File: src/rtl/mips32_wb_pkg.sv
// mips32_wb_pkg
// Shared types and constants for the mips32 writeback stage:
//   - wb_state_e : load-wait FSM states (RUN, WAIT_LOAD)
//   - DRE_*      : byte-lane enable codes recognised by the load aligner
//   - ext_half / ext_byte : sign/zero extension helpers
package mips32_wb_pkg;

  typedef enum logic {
    RUN       = 1'b0,
    WAIT_LOAD = 1'b1
  } wb_state_e;

  localparam logic [3:0] DRE_WORD = 4'b1111;
  localparam logic [3:0] DRE_H0   = 4'b0011;
  localparam logic [3:0] DRE_H1   = 4'b1100;
  localparam logic [3:0] DRE_B0   = 4'b0001;
  localparam logic [3:0] DRE_B1   = 4'b0010;
  localparam logic [3:0] DRE_B2   = 4'b0100;
  localparam logic [3:0] DRE_B3   = 4'b1000;

  // Extend a halfword to 32 bits; sext selects sign vs zero extension.
  function automatic logic [31:0] ext_half(input logic [15:0] h, input logic sext);
    return {{16{sext & h[15]}}, h};
  endfunction

  // Extend a byte to 32 bits; sext selects sign vs zero extension.
  function automatic logic [31:0] ext_byte(input logic [7:0] b, input logic sext);
    return {{24{sext & b[7]}}, b};
  endfunction

endpackage

File: src/rtl/wb_load_align.sv
// wb_load_align
// Purely combinational load-data aligner. Picks the word, halfword or byte
// addressed by the lane enables out of the data-memory read word, moves it
// to bit 0 and extends it.
// Ports:
//   rdata_i [31:0] data-memory read word
//   dre_i   [3:0]  byte-lane enables (lane 0 = bits 7:0)
//   sext_i         1 = sign-extend, 0 = zero-extend
//   data_o  [31:0] aligned, extended load result
module wb_load_align
  import mips32_wb_pkg::*;
(
  input  logic [31:0] rdata_i,
  input  logic [3:0]  dre_i,
  input  logic        sext_i,
  output logic [31:0] data_o
);

  // Lane select; unrecognised enable patterns fall back to a full word.
  always_comb begin
    data_o = rdata_i;
    case (dre_i)
      DRE_WORD: data_o = rdata_i;
      DRE_H0:   data_o = ext_half(rdata_i[15:0], sext_i);
      DRE_H1:   data_o = ext_half(rdata_i[31:16], sext_i);
      DRE_B0:   data_o = ext_byte(rdata_i[7:0], sext_i);
      DRE_B1:   data_o = ext_byte(rdata_i[15:8], sext_i);
      DRE_B2:   data_o = ext_byte(rdata_i[23:16], sext_i);
      DRE_B3:   data_o = ext_byte(rdata_i[31:24], sext_i);
      default:  data_o = rdata_i;
    endcase
  end

endmodule

File: src/rtl/wb_stage.sv
// wb_stage
// Writeback stage of the mips32 pipeline. Selects GPR write data (ALU result
// or aligned load data), owns HI/LO, forwards CP0 writes and stalls the
// pipeline while a load response from data memory is outstanding.
// Ports:
//   clk, rst                     clock, async active-high reset
//   wb_*                         MEM/WB register contents
//   dm_rdata, dm_rvalid          data-memory read response
//   rf_we, rf_wa, rf_wd          GPR write port (sampled by the RF next edge)
//   hi_o, lo_o                   HI/LO read values, bypassing a pending write
//   cp0_we, cp0_waddr, cp0_wdata CP0 write port
//   wb_stall                     freeze IF..MEM/WB while a load is late
//   load_wait_cnt                saturating count of load stall cycles
module wb_stage
  import mips32_wb_pkg::*;
#(
  parameter int WAIT_CNT_W = 16
) (
  input  logic                  clk,
  input  logic                  rst,
  input  logic [31:0]           wb_dreg,
  input  logic [4:0]            wb_wa,
  input  logic                  wb_wreg,
  input  logic                  wb_mreg,
  input  logic [3:0]            wb_dre,
  input  logic                  wb_sext,
  input  logic                  wb_whilo,
  input  logic [63:0]           wb_hilo,
  input  logic                  wb_cp0_we,
  input  logic [4:0]            wb_cp0_waddr,
  input  logic [31:0]           wb_cp0_wdata,
  input  logic [31:0]           dm_rdata,
  input  logic                  dm_rvalid,
  output logic                  rf_we,
  output logic [4:0]            rf_wa,
  output logic [31:0]           rf_wd,
  output logic [31:0]           hi_o,
  output logic [31:0]           lo_o,
  output logic                  cp0_we,
  output logic [4:0]            cp0_waddr,
  output logic [31:0]           cp0_wdata,
  output logic                  wb_stall,
  output logic [WAIT_CNT_W-1:0] load_wait_cnt
);

  wb_state_e             state_q, state_d;
  logic                  stall;
  logic [31:0]           load_data;
  logic [31:0]           hi_q, lo_q;
  logic [WAIT_CNT_W-1:0] cnt_q, cnt_d;

  wb_load_align u_align (
    .rdata_i (dm_rdata),
    .dre_i   (wb_dre),
    .sext_i  (wb_sext),
    .data_o  (load_data)
  );

  // Load-wait next state and stall. Stall is unregistered so a late response
  // freezes the pipeline in the very cycle it is found missing.
  always_comb begin
    state_d = state_q;
    stall   = 1'b0;
    case (state_q)
      RUN: begin
        if (wb_mreg && !dm_rvalid) begin
          stall   = 1'b1;
          state_d = WAIT_LOAD;
        end else begin
          stall   = 1'b0;
          state_d = RUN;
        end
      end
      WAIT_LOAD: begin
        if (dm_rvalid) begin
          stall   = 1'b0;
          state_d = RUN;
        end else begin
          stall   = 1'b1;
          state_d = WAIT_LOAD;
        end
      end
      default: begin
        stall   = 1'b0;
        state_d = RUN;
      end
    endcase
  end

  // Stall-cycle counter next value, holding at all-ones once saturated.
  always_comb begin
    cnt_d = cnt_q;
    if (stall && (cnt_q != {WAIT_CNT_W{1'b1}})) begin
      cnt_d = cnt_q + {{(WAIT_CNT_W-1){1'b0}}, 1'b1};
    end else begin
      cnt_d = cnt_q;
    end
  end

  // FSM state register; reset discards any pending load.
  always_ff @(posedge clk or posedge rst) begin
    if (rst) begin
      state_q <= RUN;
    end else begin
      state_q <= state_d;
    end
  end

  // HI/LO registers; a write seen while stalled is replayed when the stall drops.
  always_ff @(posedge clk or posedge rst) begin
    if (rst) begin
      hi_q <= 32'h0000_0000;
      lo_q <= 32'h0000_0000;
    end else if (wb_whilo && !stall) begin
      hi_q <= wb_hilo[63:32];
      lo_q <= wb_hilo[31:0];
    end
  end

  // Load-wait statistics counter.
  always_ff @(posedge clk or posedge rst) begin
    if (rst) begin
      cnt_q <= {WAIT_CNT_W{1'b0}};
    end else begin
      cnt_q <= cnt_d;
    end
  end

  assign wb_stall      = stall;
  assign rf_we         = wb_wreg & ~stall;
  assign rf_wa         = wb_wa;
  // MEM/WB is frozen during WAIT_LOAD, so wb_mreg alone would do; the state
  // term keeps the load path selected even if a bubble sneaks in.
  assign rf_wd         = (wb_mreg || (state_q == WAIT_LOAD)) ? load_data : wb_dreg;
  assign hi_o          = wb_whilo ? wb_hilo[63:32] : hi_q;
  assign lo_o          = wb_whilo ? wb_hilo[31:0]  : lo_q;
  assign cp0_we        = wb_cp0_we & ~stall;
  assign cp0_waddr     = wb_cp0_waddr;
  assign cp0_wdata     = wb_cp0_wdata;
  assign load_wait_cnt = cnt_q;

endmodule
File: config.mk
export PLATFORM = ihp-sg13g2
export DESIGN_NAME = wb_stage
export DESIGN_NICKNAME = d
export VERILOG_FILES = /design/src/rtl/mips32_wb_pkg.sv /design/src/rtl/wb_load_align.sv /design/src/rtl/wb_stage.sv
export SDC_FILE = /design/constraint.sdc
export NUM_CORES = 1
export LEC_CHECK = 0
export BUFFER_PORTS_ARGS = -buffer_cell sg13g2_buf_2
export CORE_UTILIZATION = 45
export CTS_CLUSTER_DIAMETER = 120
export DETAILED_ROUTE_END_ITERATION = 10
export PLACE_DENSITY = 0.81
export SETUP_SLACK_MARGIN = 0.1
export SLEW_MARGIN = 0
export SYNTH_ARGS = -nofsm -noshare
export SYNTH_HDL_FRONTEND = slang
export SYNTH_SLANG_ARGS = --single-unit
File: constraint.sdc
create_clock -name clk -period 3.2 [get_ports clk]
set_input_delay 0.48 -clock clk [delete_from_list [all_inputs] [get_ports clk]]
set_output_delay 0.48 -clock clk [all_outputs]
set_load 0.1 [all_outputs]
==> results of run 1 <==
cells by family (layout without fill, tap and decap cells):
group | after synthesis | after routing | share of synthesized area
compound gates | 82 | 82 | 0.0949
xor+xnor | 7 | 7 | 0.0112
buf+inv | 112 | 371 | 0.0979
flops | 81 | 81 | 0.438
mux | 134 | 134 | 0.268
simple gates | 93 | 93 | 0.0899
area by class of cell:
class / count / area [sq um]
fill: 1012 / 7940
multi-input combinational: 316 / 4210
sequential: 81 / 3970
timing repair buffer: 302 / 2660
clock buffer: 17 / 749
inverter: 37 / 201
clock inverter: 15 / 81.6
state kept, by name, summed over array words and instances (netlist names):
signal / cells
load_wait_cnt: 16
state_q: 1
lo_q: 32
hi_q: 32
cells in the mapped netlist, drive strengths merged:
library cell  number
a21o               3
or3                1
buf               75
nand4              7
nor2b              8
xor2               1
nand3b             4
or2                4
nand2b             2
nor2              11
nand3              8
and2               4
and3               2
dfrbpq            81
inv               37
nor4               1
nor3               1
nand2             40
xnor2              6
mux2             134
o21ai             20
a21oi              4
a22oi             55
per-layer routing:
| layer | global-route usage | wire, um | share of wire | vias to the layer above |
|---|---|---|---|---|
| Metal1 | - | - | - | 2318 |
| Metal2 | 0.269 | 13500 | 0.55 | 2191 |
| Metal3 | 0.149 | 9910 | 0.40 | 188 |
| Metal4 | 0.00708 | 1100 | 0.045 | 2 |
| Metal5 | 0 | 9 | 0.00037 | - |
final timing paths:
path | end | slack (ps) | depth (start not counted)
max | rf_wd[17] | 890 | 9
min | load_wait_cnt[12]$_DFFE_PP0P_ | 300 | 1
max reg2reg | lo_q[11]$_DFFE_PP0P_ | 1510 | 6
min reg2reg | load_wait_cnt[12]$_DFFE_PP0P_ | 300 | 1
max in group asynchronous | load_wait_cnt[4]$_DFFE_PP0P_ | 1920 | 5
min in group asynchronous | lo_q[28]$_DFFE_PP0P_ | 500 | 2
metrics by stage:
stage,worst slack [ps],instance area (sq um),hold WS [ps],cells,utilization
finish,890,11900,305,768,0.599
global route,748,11900,321,768,0.599
CTS,911,11900,310,768,0.599
detailed placement,918,11000,302,736,0.557
global placement,1010,11000,293,736,0.557
floorplan,751,9060,299,509,-
critical path, stage by stage:
cell	delay, ps
buf_2	80
buf_1	140
nor2_2	140
xnor2_1	140
buf_1	190
buf_1	200
nand2_1	90
a22oi_1	110
buf_2	250
power breakdown:
group	internal, W	switching, W	total [W]
clock	0.000761	0.000354	0.00112
sequential	0.00155	0.0000685	0.00161
combinational	0.000318	0.000872	0.00119
total	0.00262	0.00129	0.00392
==> metrics.txt, run 1 <==
outcome finished, violations left; failing checks max-fanout violations; Syn-to-layout area delta 30.9%; CTS Buffer Depth 2; Root Buffer Master buf_8; Synth area leaders dfrbpq_1, mux2_1, a22oi_1; CP required 2720 ps; Vias/cell 6.12; GRT overflow 0; max-fanout violation count 1; mapped cell area 9060 sq um; Post-CTS Hold Buffers 0; post-cts sizing count 0; pin count of the biggest net entering global routing 17; DRC Markers 0; initial antenna violation count 0; DRT Pass-1 Iters 5; clock-pin slew on the worst setup and hold paths 30 ps; critical path type primary input to primary output; Post-CTS Setup Repair Bufs 0; most common cell after layout, fill and taps aside buf_2; Synth area leader dfrbpq_1; vias in the first global route 5,018; Core Footprint 19,800 sq um; share of post-route cells with drive strength above 1 0.366; post-route ant nets 0; max_cap viols 0; Ys Warns 1; RePlAce Congestion 0.571; share of the synthesized area in the top cell type 0.438; global-route wire length before repair 36.5 mm; worst r2r src state_q$_DFF_PP0_; Cell Rows 37; hold path startpoint load_wait_cnt[12]$_DFFE_PP0P_; Tmin final 2310 ps; TAP cells 0; Final setup viols 0; Pwr per Cell Area 330 nW/um^2; diodes inserted 0; Die Wd 177 um; Syn Nets 691; final wirelength 24.5 mm; CP Data Arrival Time 1830 ps; CTS tree done; Synth Instances 509; Ports 339; die area 31,300 sq um; hpwl dp 20.3 mm; Slew headroom 0.819; Fmax 433 MHz; Nets 937; Final Hold Vio Count 0; total power 0.00392 W; DRT iter0 DRCs 345; Die Y 177 um; peak supply drop 2730 uV; Slew Viols, Final 0; Worst-Margin Slew 454 ps; clk_skew 4.31 ps; sequential share of the synthesized area 0.438; most frequent cells in the layout buf_2, mux2_1, dfrbpq_1; Via Count 4,699; CP Launch Point wb_dre[1]; Total GRT Usage 0.103; Final Cycle Share 0.722; Leak 591 nW; clk sinks 81; RSZ-0062 raised after global routing false; Netlist cell types 31; Yosys reg bits 81; clock latency on the worst-skew pair 290 ps; CP Capture Type primary output; CTS Buf Count 17; Avg Synthesized Cell Area 17.8 sq um; setup TNS 0 ps; Routed WL per cell 31.9 um; PortBufs 254; initial core utilization 0.458; H-tree depth 4; crit path max fanout 8; Startpoint Class primary input; Min-Delay Path Class flop to flop
Note: power is estimated with default switching activity, not from simulation.
==> run 2, diff against run 1 <==
Settings changed: ABC_AREA from default to 1, PLACE_DENSITY 0.81 to 0.8.
Clock period 3.2 ns to 2.2 ns, I/O delays scaled along.
==> run 2 against run 1 <==
Net effect:
- the flow still finishes with violations (max-fanout violations)
- die area is 2.3% higher
- flip-flop and latch count stayed put
- worst setup slack worse by 740 ps
- sequential share of layout area is 1.7 points lower
- first-iteration DRC count is 26% lower
- via count is 18% higher
- final area is 5.4% higher
- hold slack worse by 89 ps
- critical endpoint is now rf_wd[18]
- synthesized cell count is 47% higher
==> metrics.txt, run 2 <==
outcome finished, violations left; failing checks max-fanout violations; Synth area leaders dfrbpq_1, a21oi_1, inv_1; max-fanout violation count 1; initial antenna violation count 0; H-tree depth 4; clock-pin slew on the worst setup and hold paths 30 ps; Metal4 routed WL 631 um; share of the synthesized area in the top cell type 0.425; Avg Synthesized Cell Area 12.4 sq um; pin count of the biggest net entering global routing 17; CTS tree done; RSZ-0062 raised after global routing false; Fmax 487 MHz; Total GRT Usage 0.0971; Final Cycle Share 0.933; crit path max fanout 8; DRT Pass-1 Iters 4; global-route wire length before repair 35.8 mm; Core Footprint 20,100 sq um; setup TNS 0 ps; Cell Rows 37; Leak 549 nW; Ports 339; Pwr per Cell Area 433 nW/um^2; CP max-delay cell a21o_1; Metal3 WL 11.8 mm; sequential share of the synthesized area 0.425; PortBufs 254; most common cell after layout, fill and taps aside buf_2; critical path type primary input to primary output; worst path cell trace buf_2, nor2_1, inv_1, nor3_2, a22oi_1, inv_1, a221oi_1, a21o_1, buf_1, a22oi_1, buf_4; Final Hold Vio Count 0; Ys Warns 1; most common library cells after synthesis inv_1, a21oi_1, nand2_1; most frequent cells in the layout buf_2, inv_1, a21oi_1; Tmin final 2050 ps; CTS Buf Count 17; CP delay by family, top buffers and inverters; Worst-Margin Slew 247 ps; share of post-route cells with drive strength above 1 0.294; clk_skew 3.84 ps; Syn-to-layout area delta 34.1%; Routed WL per cell 23.6 um; Root Buffer Master buf_8; die area 32,000 sq um; initial core utilization 0.465; Slew headroom 0.902; RePlAce Congestion 0.563; top_reg_cell synth dfrbpq_1; count leader, synth inv_1; Min-Delay Path Class primary input to flop; Yosys reg bits 81; CP Capture Type primary output; WL Metal2 12.0 mm; DRC Markers 0; clock latency on the worst-skew pair 290 ps; max_cap viols 0; GRT overflow 0; TAP cells 0; Die Y 179 um; peak supply drop 15,300 uV; diodes inserted 0; CP Data Arrival Time 1720 ps; final wirelength 24.4 mm; Nets 1,205; Final setup viols 0; Die Wd 179 um; Synth area leader dfrbpq_1; Slew Viols, Final 0; Via Count 5,561; CTS Buffer Depth 2; Final Util 0.623; DRT iter0 DRCs 255; Synth Instances 750; Vias/cell 5.37; CP required 1870 ps; clk sinks 81; CP Buf/Inv Count 5; slowest stage delay, CP 210 ps; post-route ant nets 0; hpwl dp 20.5 mm; Startpoint Class primary input; Netlist cell types 22; mapped cell area 9330 sq um; Syn Nets 932; vias in the first global route 5,625
-- run 2: changes by cell type in the layout (fill, tap and decap cells not counted), moves of 9 or more --
cell     before  now
nand2_1      40   89
inv_1        52  141
a22oi_1      55   23
o21ai_1      20   75
mux2_1      134    0
buf_1        46   83
a21oi_1       3  101
nand2_2       0   23
nor3_1        0    9
nor2_1        9   87
-- run 2: area by class of cell --
cell class	count	area, sq um
clock buffers	17	749
flip-flops and latches	81	3970
inverters	126	686
fillers	1110	7570
multi-input cells	457	4040
repair buffers	340	2980
clock inverters	15	81.6
-- run 2: kinds of logic after synthesis --
group / count (synthesis) / synth area share
AO/OA/AOI/OAI: 208 / 0.212
AND/OR/NAND/NOR: 241 / 0.207
XOR/XNOR: 8 / 0.0125
flip-flops: 81 / 0.425
buffers and inverters: 212 / 0.144
-- run 2: repair_timing --
action | CTS | global route
endpoints found under the setup margin | 0 | 17
hold buffers | 0 | 0
setup buffers | 0 | 2
resized for setup | 0 | 10
-- run 2: metrics by stage --
stage | power, W | hold slack, ps | setup slack [ps] | std cells | area (sq um)
finish | 0.00541 | 215 | 148 | 1036 | 12500
floorplan | 0.00358 | 281 | 103 | 750 | 9360
global placement | 0.00379 | 289 | 244 | 1002 | 11600
global route | 0.00559 | 198 | 69.7 | 1036 | 12500
CTS | 0.00543 | 198 | 158 | 1034 | 12400
detailed placement | 0.00382 | 295 | 166 | 1002 | 11600
-- run 2: final timing paths --
kind / from / endpoint / slack (ps) / cells after the start
max in group asynchronous: rst / hi_q[25]$_DFFE_PP0P_ / 1270 / 4
worst max register to register: load_wait_cnt[0]$_DFFE_PP0P_ / load_wait_cnt[4]$_DFFE_PP0P_ / 270 / 11
worst max-delay path: wb_dre[2] / rf_wd[18] / 150 / 11
worst min register to register: lo_q[11]$_DFFE_PP0P_ / lo_q[11]$_DFFE_PP0P_ / 300 / 2
worst min-delay path: wb_hilo[0] / lo_q[0]$_DFFE_PP0P_ / 220 / 3
min in group asynchronous: rst / load_wait_cnt[0]$_DFFE_PP0P_ / 410 / 2
-- run 2: per-layer routing --
| metal | part of all wire | global-route usage |
|---|---|---|
| Metal4 | 0.026 | 0.00310 |
| Metal2 | 0.49 | 0.225 |
| Metal5 | 0.00061 | 0 |
| Metal3 | 0.48 | 0.166 |
-- run 2: tightest hold or removal path, cell delays in order --
cell and delay, ps:
buf_2 60, nand2_1 40, o21ai_1 40
-- run 2: power by group --
| group | switching, W | internal [W] |
|---|---|---|
| registers | 0.0000733 | 0.00219 |
| clock network | 0.000488 | 0.00111 |
| logic | 0.00120 | 0.000357 |
| total | 0.00176 | 0.00366 |
